$ cat src/rtl/serial_addsub_pkg.sv
// ---------------------------------------------------------------------------
// serial_addsub_pkg
// Shared types and helpers for the bit-serial adder/subtractor.
//   state_e      : controller state encoding
//   width_legal  : true when an operand width is supported by the datapath
// ---------------------------------------------------------------------------
package serial_addsub_pkg;

  localparam int WIDTH_MIN = 2;
  localparam int WIDTH_MAX = 32;

  typedef enum logic [1:0] {
    IDLE = 2'd0,
    RUN  = 2'd1,
    DONE = 2'd2
  } state_e;

  function automatic bit width_legal(input int w);
    return (w >= WIDTH_MIN) && (w <= WIDTH_MAX);
  endfunction

endpackage

$ cat src/rtl/fa_cell.sv
// ---------------------------------------------------------------------------
// fa_cell
// Single-bit combinational full adder; the only arithmetic element of the
// serial datapath.
//   a, b  : operand bits
//   cin   : carry in
//   s     : sum bit
//   cout  : carry out
// ---------------------------------------------------------------------------
module fa_cell (
  input  logic a,
  input  logic b,
  input  logic cin,
  output logic s,
  output logic cout
);

  assign s    = a ^ b ^ cin;
  assign cout = (a & b) | (a & cin) | (b & cin);

endmodule

$ cat src/rtl/serial_addsub.sv
// ---------------------------------------------------------------------------
// serial_addsub
// Bit-serial two's-complement adder/subtractor, LSB first, one bit per clock
// through a single full-adder cell, behind a start/busy/done handshake.
//   clk       : rising-edge clock
//   rst_n     : asynchronous active-low reset
//   start     : operation request, sampled in IDLE only
//   sub       : 0 = a+b, 1 = a-b (sampled with start)
//   a, b      : WIDTH-bit operands (sampled with start)
//   busy      : high during the WIDTH RUN cycles
//   done      : one-cycle pulse, result and flags valid
//   sum       : result register
//   carry     : carry out of MSB (subtraction: 1 = no borrow)
//   overflow  : signed overflow
//   zero      : sum == 0
//   negative  : sum MSB
//
// state | meaning
// ------+-------------------------------------------------------------
// IDLE  | waiting for start; operands latched when it arrives
// RUN   | one bit per cycle through fa_cell, WIDTH cycles
// DONE  | result/flags just registered; done pulse; back to IDLE
// ---------------------------------------------------------------------------
module serial_addsub
  import serial_addsub_pkg::*;
#(
  parameter  int WIDTH = 8,
  localparam int CNT_W = $clog2(WIDTH + 1)
) (
  input  logic             clk,
  input  logic             rst_n,
  input  logic             start,
  input  logic             sub,
  input  logic [WIDTH-1:0] a,
  input  logic [WIDTH-1:0] b,
  output logic             busy,
  output logic             done,
  output logic [WIDTH-1:0] sum,
  output logic             carry,
  output logic             overflow,
  output logic             zero,
  output logic             negative
);

  if (!width_legal(WIDTH)) begin : g_bad_width
    $error("serial_addsub: WIDTH must be in 2..32");
  end

  state_e             state_q, state_d;
  logic [WIDTH-1:0]   opa_q, opa_d;
  logic [WIDTH-1:0]   opb_q, opb_d;
  // Only WIDTH-1 sum bits need storing: the MSB comes straight from the
  // adder in the final RUN cycle.
  logic [WIDTH-2:0]   acc_q, acc_d;
  logic               cy_q, cy_d;
  logic [CNT_W-1:0]   cnt_q, cnt_d;
  logic [WIDTH-1:0]   sum_q, sum_d;
  logic               carry_q, carry_d;
  logic               ovf_q, ovf_d;
  logic               zero_q, zero_d;
  logic               neg_q, neg_d;

  logic               fa_s;
  logic               fa_cout;
  logic [WIDTH-2:0]   acc_shift;
  logic [WIDTH-1:0]   result_full;
  logic               last_bit;

  fa_cell u_fa (
    .a    (opa_q[0]),
    .b    (opb_q[0]),
    .cin  (cy_q),
    .s    (fa_s),
    .cout (fa_cout)
  );

  if (WIDTH > 2) begin : g_acc_wide
    assign acc_shift = {fa_s, acc_q[WIDTH-2:1]};
  end else begin : g_acc_narrow
    assign acc_shift = fa_s;
  end

  assign result_full = {fa_s, acc_q};
  assign last_bit    = (cnt_q == CNT_W'(WIDTH - 1));

  always_comb begin
    state_d = state_q;
    opa_d   = opa_q;
    opb_d   = opb_q;
    acc_d   = acc_q;
    cy_d    = cy_q;
    cnt_d   = cnt_q;
    sum_d   = sum_q;
    carry_d = carry_q;
    ovf_d   = ovf_q;
    zero_d  = zero_q;
    neg_d   = neg_q;

    case (state_q)
      IDLE: begin
        if (start) begin
          opa_d   = a;
          // Subtraction is a + ~b + 1: invert b here, the +1 is the initial carry.
          opb_d   = sub ? ~b : b;
          cy_d    = sub;
          cnt_d   = '0;
          state_d = RUN;
        end
      end

      RUN: begin
        acc_d = acc_shift;
        opa_d = opa_q >> 1;
        opb_d = opb_q >> 1;
        cy_d  = fa_cout;
        cnt_d = cnt_q + CNT_W'(1);
        if (last_bit) begin
          state_d = DONE;
          sum_d   = result_full;
          carry_d = fa_cout;
          // cy_q here is the carry into the MSB column.
          ovf_d   = cy_q ^ fa_cout;
          zero_d  = (result_full == '0);
          neg_d   = fa_s;
        end
      end

      DONE: begin
        state_d = IDLE;
      end

      default: begin
        state_d = IDLE;
      end
    endcase
  end

  always_ff @(posedge clk or negedge rst_n) begin
    if (!rst_n) begin
      state_q <= IDLE;
      opa_q   <= '0;
      opb_q   <= '0;
      acc_q   <= '0;
      cy_q    <= 1'b0;
      cnt_q   <= '0;
      sum_q   <= '0;
      carry_q <= 1'b0;
      ovf_q   <= 1'b0;
      zero_q  <= 1'b0;
      neg_q   <= 1'b0;
    end else begin
      state_q <= state_d;
      opa_q   <= opa_d;
      opb_q   <= opb_d;
      acc_q   <= acc_d;
      cy_q    <= cy_d;
      cnt_q   <= cnt_d;
      sum_q   <= sum_d;
      carry_q <= carry_d;
      ovf_q   <= ovf_d;
      zero_q  <= zero_d;
      neg_q   <= neg_d;
    end
  end

  assign busy     = (state_q == RUN);
  assign done     = (state_q == DONE);
  assign sum      = sum_q;
  assign carry    = carry_q;
  assign overflow = ovf_q;
  assign zero     = zero_q;
  assign negative = neg_q;

endmodule

$ cat config.mk
export PLATFORM = ihp-sg13g2
export DESIGN_NAME = serial_addsub
export DESIGN_NICKNAME = d
export VERILOG_FILES = /design/src/rtl/serial_addsub_pkg.sv /design/src/rtl/fa_cell.sv /design/src/rtl/serial_addsub.sv
export SDC_FILE = /design/constraint.sdc
export NUM_CORES = 1
export LEC_CHECK = 0
export ABC_AREA = 1
export BUFFER_PORTS_ARGS = -buffer_cell sg13g2_buf_2
export CAP_MARGIN = 20
export CELL_PAD_IN_SITES_DETAIL_PLACEMENT = 0
export CELL_PAD_IN_SITES_GLOBAL_PLACEMENT = 1
export CORE_MARGIN = 25
export CORE_UTILIZATION = 39
export CTS_CLUSTER_DIAMETER = 200
export DETAILED_ROUTE_END_ITERATION = 16
export PLACE_DENSITY = 0.86
export RECOVER_POWER = 25
export SETUP_SLACK_MARGIN = 0.4
export SLEW_MARGIN = 20
export SYNTH_ARGS = -nofsm -noshare
export SYNTH_HDL_FRONTEND = slang
export SYNTH_SLANG_ARGS = --single-unit
$ cat constraint.sdc
create_clock -name clk -period 0.8 [get_ports clk]
set_input_delay 0.16 -clock clk [delete_from_list [all_inputs] [get_ports clk]]
set_output_delay 0.16 -clock clk [all_outputs]
set_load 0.01 [all_outputs]
==> flow_summary.ini, run 1 <==
[logic_synthesis]
yosys-mux-area-fraction_pct = 0
synth_comb_area_leader = simple AND/OR/NAND/NOR gates
avgSynthCellArea_um2 = 16.0
synth-simple-area-share_pct = 21.9
synth_top_cell_area_share_pct = 59.1
synth_compound_area_share_pct = 9.28
ys_seq_area_share_pct = 59.1
synth_area_leaders = dfrbpq_1, nand2_1, nor2_1
yosysTopAreaCell = dfrbpq_1
synth_cells = 213
ys_warn_count = 1
synth.distinct_cells = 19
synth_xor_area_share_pct = 3.84
synthesis.nets = 233
synthesis.area_mm2 = 0.00340
ys_seq_elements = 41

[grt]
gr-total-overflow = 0
grt_pass1_vias = 1764
antenna_found_initial = 0
grtUsageTotal_pct = 4.88
grt_max_degree = 9
grt_pass1_wl_um = 11100

[floorplan]
core-area_mm2 = 0.00840
die_h_um = 143
num_io_pins = 34
initial_core_util_pct = 40.5
die_area_mm2 = 0.0206
rows = 24
n_tap_cell = 0
fp.dieW_um = 143

[final_layout]
final_common_cell = dfrbpq_1
final_cell_mix = dfrbpq_1, buf_1, buf_2
fillerInstances = 427
layout-drive-gt1-share_pct = 41.5
design_area_mm2 = 0.00500
num_antenna_cells = 0
post-route-util_pct = 59.5
finalNonFillerCells = 313
fin_nets = 328
syn2layout_area_growth_pct = 47.1

[timing]
rsz0062_at_grt = yes
setup_violations = 35
fin_ws_ns = -0.161
tightest_slew_ns = 0.213
finalHoldViolations = 0
min_period_ns = 0.961
tns_ns = -3.28
slew_violations = 0
skew_ns = 0.00537
min_period_over_period_pct = 120
slew_headroom_pct = 91.5
max_freq_ghz = 1.04
whs_ns = 0.0994
drv_fanout = 0

[placement]
portBuffers = 33
hpwl_um = 4920
dp_slack_ns = -0.141
placed_area_mm2 = 0.00411
globalplace.congestion = 0.459
numPlacedInstances = 275

[critical_path]
critical_path_class = flop to primary output
worstPathArrival_ns = 0.80
start_kind = flop
cpPeakStageDelay_ns = 0.18
worstPathCellList = buf_1 > nor2_2 > buf_8 > buf_16 > buf_8
crit_top_cell = buf_8
crit_path_end_kind = primary output
worst-path-max-fanout = 2
cp_data_required_time_ns = 0.64
cp_slowest_cell = dfrbpq_1

[power]
irDropWorstVdd_uv = 17600
finalPower_mw = 9.31
power_density_mw_per_mm2 = 1860
p_leak_nw = 257

[clock_tree]
numCtsBuffers = 9
cts.sinks = 41
cts_max_level = 3
clkTransAtPathRegs_ns = 0.04
clockBufferDepth = 2
root_buffer = buf_4
insertion_delay_ns = 0.23
cts_tree = built
ctsHoldBuffers = 0

[job]
cap_violations = 0

[drt]
wl_per_cell_um = 22.5
vias = 1684
drc = 0
first_pass_iters = 5
vias_per_cell = 5.38
ant_nets = 0
drt-total-wl_um = 7040
drt-initial-drc-count = 99

[outcome]
outcome = finished with violations
violations = setup timing

[min_path]
min_path_type = input port to flop
## area by class of cell
cell class / instances / area, um2 / share of cell area (%)
Inverter: 21 / 132 / 2.65
Clock buffer: 9 / 131 / 2.61
Clock inverter: 7 / 38.1 / 0.762
Timing Repair Buffer: 94 / 1280 / 25.5
Sequential cell: 41 / 2020 / 40.4
Multi-Input combinational cell: 141 / 1410 / 28.1
## routing by layer
metal	global-route usage (%)	wire length (um)	vias up
Metal1	-	-	900
Metal2	13.9	4240	747
Metal3	6.56	2600	37
Metal4	0	197	0
Metal5	0	0	-
## power by group
part | total, mW | internal [mW] | switching, mW
Clock | 0.928 | 0.439 | 0.489
Sequential | 4.47 | 4.10 | 0.377
Combinational | 3.91 | 2.17 | 1.74
## cells by family (layout without fill, tap and decap cells)
| group | Yosys count | after routing |
|---|---|---|
| buffers and inverters | 31 | 131 |
| flip-flops | 41 | 41 |
| XOR/XNOR | 9 | 9 |
| AO/OA/AOI/OAI | 34 | 34 |
| AND/OR/NAND/NOR | 98 | 98 |
## synth_stat cells
cell      number
nor2b_1        1
nor3_1         8
dfrbpq_1      41
nand3_1        6
inv_1         19
a21oi_1        5
xnor2_1        2
o21ai_1       26
xor2_1         7
a21o_1         1
inv_2          2
nor2_2         1
and2_1         1
nor2_1        37
a22oi_1        2
nand2b_1       1
buf_1          5
nand2_1       43
buf_2          5
## final timing paths
path	startpoint	to	slack, ns	cells past startpoint
worst min register to register	opb_q[7]	opb_q[7]	0.30	2
worst max-delay path	state_q[1]	busy	-0.16	5
min in group asynchronous	rst_n	sum[1]	0.25	1
worst max register to register	state_q[1]	sum[4]	-0.16	7
max in group asynchronous	rst_n	opb_q[1]	0.17	3
worst min-delay path	a[7]	opa_q[7]	0.1	3
## sequential cells by signal (all words and copies together) (netlist names)
register and flops:
acc_q 7, carry 1, cnt_q 4, cy_q 1
opa_q 8, opb_q 8, overflow 1, state_q 2
sum 8, zero 1
## timing repair
item,4_1_cts,5_1_grt
gates resized for setup,65,27
setup buffers,19,3
endpoints found under the setup margin,75,55
pin swaps,9,11
## worst max-delay path: cells and delay by family (launching register included)
| family | cells | cell delay [ns] |
|---|---|---|
| buffers and inverters | 4 | 0.30 |
| flip-flops | 1 | 0.18 |
| AND/OR/NAND/NOR | 1 | 0.09 |
Note: power is estimated with default switching activity, not from simulation.
==> run 2: changes to the inputs <==
--- a/config.mk
+++ b/config.mk
@@ -11,13 +11,14 @@
 export CELL_PAD_IN_SITES_DETAIL_PLACEMENT = 0
 export CELL_PAD_IN_SITES_GLOBAL_PLACEMENT = 1
 export CORE_MARGIN = 25
-export CORE_UTILIZATION = 39
+export CORE_UTILIZATION = 40
 export CTS_CLUSTER_DIAMETER = 200
 export DETAILED_ROUTE_END_ITERATION = 16
-export PLACE_DENSITY = 0.86
+export PLACE_DENSITY = 0.87
 export RECOVER_POWER = 25
 export SETUP_SLACK_MARGIN = 0.4
 export SLEW_MARGIN = 20
 export SYNTH_ARGS = -nofsm -noshare
 export SYNTH_HDL_FRONTEND = slang
+export SYNTH_HIERARCHICAL = 1
 export SYNTH_SLANG_ARGS = --single-unit
==> run 2 against run 1 <==
The flow still finishes with violations (setup timing). Hold slack got worse by 0.0056 ns. Routed wire length down 7.4%. Fmax up 9.4%. Register-to-register slack better by 0.08 ns. Combinational power decreased by 21%. Worst setup slack better by 0.082 ns. Die area is 0.58% higher. Non-clock buffer count up 1. Via count down 4.0%. Largest power group unchanged.
==> flow_summary.ini, run 2 <==
[clock_tree]
cts.sinks = 41
numCtsBuffers = 9
ctsHoldBuffers = 0
root_buffer = buf_4
clkTransAtPathRegs_ns = 0.04
insertion_delay_ns = 0.22
cts_max_level = 3
cts_tree = built
clockBufferDepth = 2

[floorplan]
n_tap_cell = 0
fp.dieW_um = 144
initial_core_util_pct = 41.6
die_h_um = 144
rows = 24
num_io_pins = 34
die_area_mm2 = 0.0207
core-area_mm2 = 0.00845

[min_path]
whs_path_depth = 3
min_path_type = input port to flop

[placement]
portBuffers = 33
dp_slack_ns = -0.0349
hpwl_um = 4700
globalplace.congestion = 0.474
numPlacedInstances = 280

[drt]
drt-metal2-wl_um = 3680
drt-initial-drc-count = 57
vias_per_cell = 5.04
top_layer = Metal4
metal4_length_um = 58
first_pass_iters = 4
drt-total-wl_um = 6510
vias = 1617
wl_per_cell_um = 20.3
drc = 0
metal3WireLength_um = 2780
ant_nets = 0

[grt]
grtUsageTotal_pct = 4.56
grt_pass1_wl_um = 10400
antenna_found_initial = 0
grt_max_degree = 9
grt_pass1_vias = 1746
gr-total-overflow = 0

[logic_synthesis]
synth-main-ff-cell = dfrbpq_1
yosys-mux-area-fraction_pct = 0.516
synthesis.nets = 241
ys_warn_count = 4
synth_cells = 221
synth_area_leaders = dfrbpq_1, nand2_1, nor2_1
ys_seq_elements = 41
synth_compound_area_share_pct = 5.16
synth_comb_area_leader = simple AND/OR/NAND/NOR gates
synth_top_cell_area_share_pct = 57.1
synth_most_common_cell = nand2_1
ys_seq_area_share_pct = 57.1
synthesis.area_mm2 = 0.00352
avgSynthCellArea_um2 = 15.9
synth-simple-area-share_pct = 28.6
yosysTopAreaCell = dfrbpq_1
synth_xor_area_share_pct = 4.13
synth_commonest_cells = nand2_1, dfrbpq_1, nor2_1, nand3_1, o21ai_1
synth.distinct_cells = 22

[final_layout]
finalNonFillerCells = 321
num_antenna_cells = 0
final_common_cell = buf_1
layout-drive-gt1-share_pct = 39.3
fin_nets = 336
syn2layout_area_growth_pct = 38.8
final_cell_mix = buf_1, nand2_1, buf_2

[critical_path]
reg2reg_depth = 8
start_kind = flop
cpPeakStageDelay_ns = 0.18
worst-path-max-fanout = 8
crit_path_end_kind = flop
cp_data_required_time_ns = 0.91
critical_path_class = flop to flop
worstPathCellList = inv_2 > nand2_2 > inv_4 > buf_1 > nand3_1 > buf_4 > nand2_2 > nand2_1
worstPathArrival_ns = 0.99
crit_top_cell = nand2_2
cp_slowest_cell = dfrbpq_1

[timing]
min_period_ns = 0.878
slew_violations = 0
tightest_slew_ns = 0.231
max_freq_ghz = 1.14
drv_fanout = 0
skew_ns = 0.00267
fin_ws_ns = -0.0783
slew_headroom_pct = 90.8
setup_violations = 33
finalHoldViolations = 0
rsz0062_at_grt = yes
min_period_over_period_pct = 110

[power]
p_leak_nw = 257
power_density_mw_per_mm2 = 1730
irDropWorstVdd_uv = 18900

[job]
cap_violations = 0

[outcome]
violations = setup timing
outcome = finished with violations
## run 2: changes by cell type in the layout (fill, tap and decap cells not counted), sizes merged, moves of 3 or more
cell / change
nand2: +19
nand3: +14
inv: -11
o21ai: -14
nor2: -5
a21oi: +3
## run 2: timing repair
item / in CTS / in global routing
cloned: 0 / 0
endpoints found under the setup margin: 59 / 55
resized for setup: 67 / 6
pin swaps: 7 / 3
endpoints found under the hold margin: 0 / 0
setup buffers: 20 / 5
## run 2: worst paths after layout
| kind | slack, ns | end | startpoint |
|---|---|---|---|
| worst min register to register | 0.29 | opb_q[7] | opb_q[7] |
| worst max-delay path | -0.08 | sum[6] | state_q[1] |
| worst min-delay path | 0.09 | opa_q[7] | a[7] |
| max in group asynchronous | 0.23 | cnt_q[3] | rst_n |
| min in group asynchronous | 0.27 | opa_q[3] | rst_n |
| worst max register to register | -0.08 | sum[6] | state_q[1] |
## run 2: kinds of logic after synthesis
group,after synthesis
AO/OA/AOI/OAI,20
XOR/XNOR,10
buffers and inverters,21
flip-flops,41
multiplexers,1
AND/OR/NAND/NOR,128
## run 2: area by class of cell
| cell class | instances | area [um2] |
|---|---|---|
| sequential | 41 | 2030 |
| fill | 465 | 3560 |
| multi-input combinational | 159 | 1530 |
| clock buffer | 9 | 131 |
| clock inverter | 7 | 38.1 |
| timing repair buffer | 95 | 1090 |
| inverter | 10 | 61.7 |
## run 2: metrics by stage
stage | power (mW) | TNS (ns) | utilization (%) | area (um2) | hold slack (ns)
floorplan | 5.71 | -0.533 | - | 3570 | 0.257
global placement | 6.52 | 0 | 48.9 | 4140 | 0.278
detailed placement | 6.59 | -0.263 | 48.9 | 4140 | 0.277
finish | 8.45 | -1.31 | 57.8 | 4880 | 0.0939
global route | 8.99 | -3.59 | 57.8 | 4880 | 0.0706
CTS | 8.42 | -1.16 | 57.2 | 4840 | 0.0823
## run 2: where the power goes
group          internal, mW  total [mW]  switching [mW]
clock network         0.439       0.889           0.450
logic                  1.72        3.09            1.37
registers              4.05        4.47           0.421
## run 2: layer usage
metal   vias up  track usage (%)
Metal4        0                0
Metal1      933                -
Metal5        -                0
Metal3       13             7.13
Metal2      671             11.6
## run 2: worst max-delay path, delay by kind of cell (launching register included)
| family | cells | cell delay, ns |
|---|---|---|
| buffers and inverters | 4 | 0.30 |
| DFF | 1 | 0.18 |
| and+or+nand+nor | 4 | 0.29 |
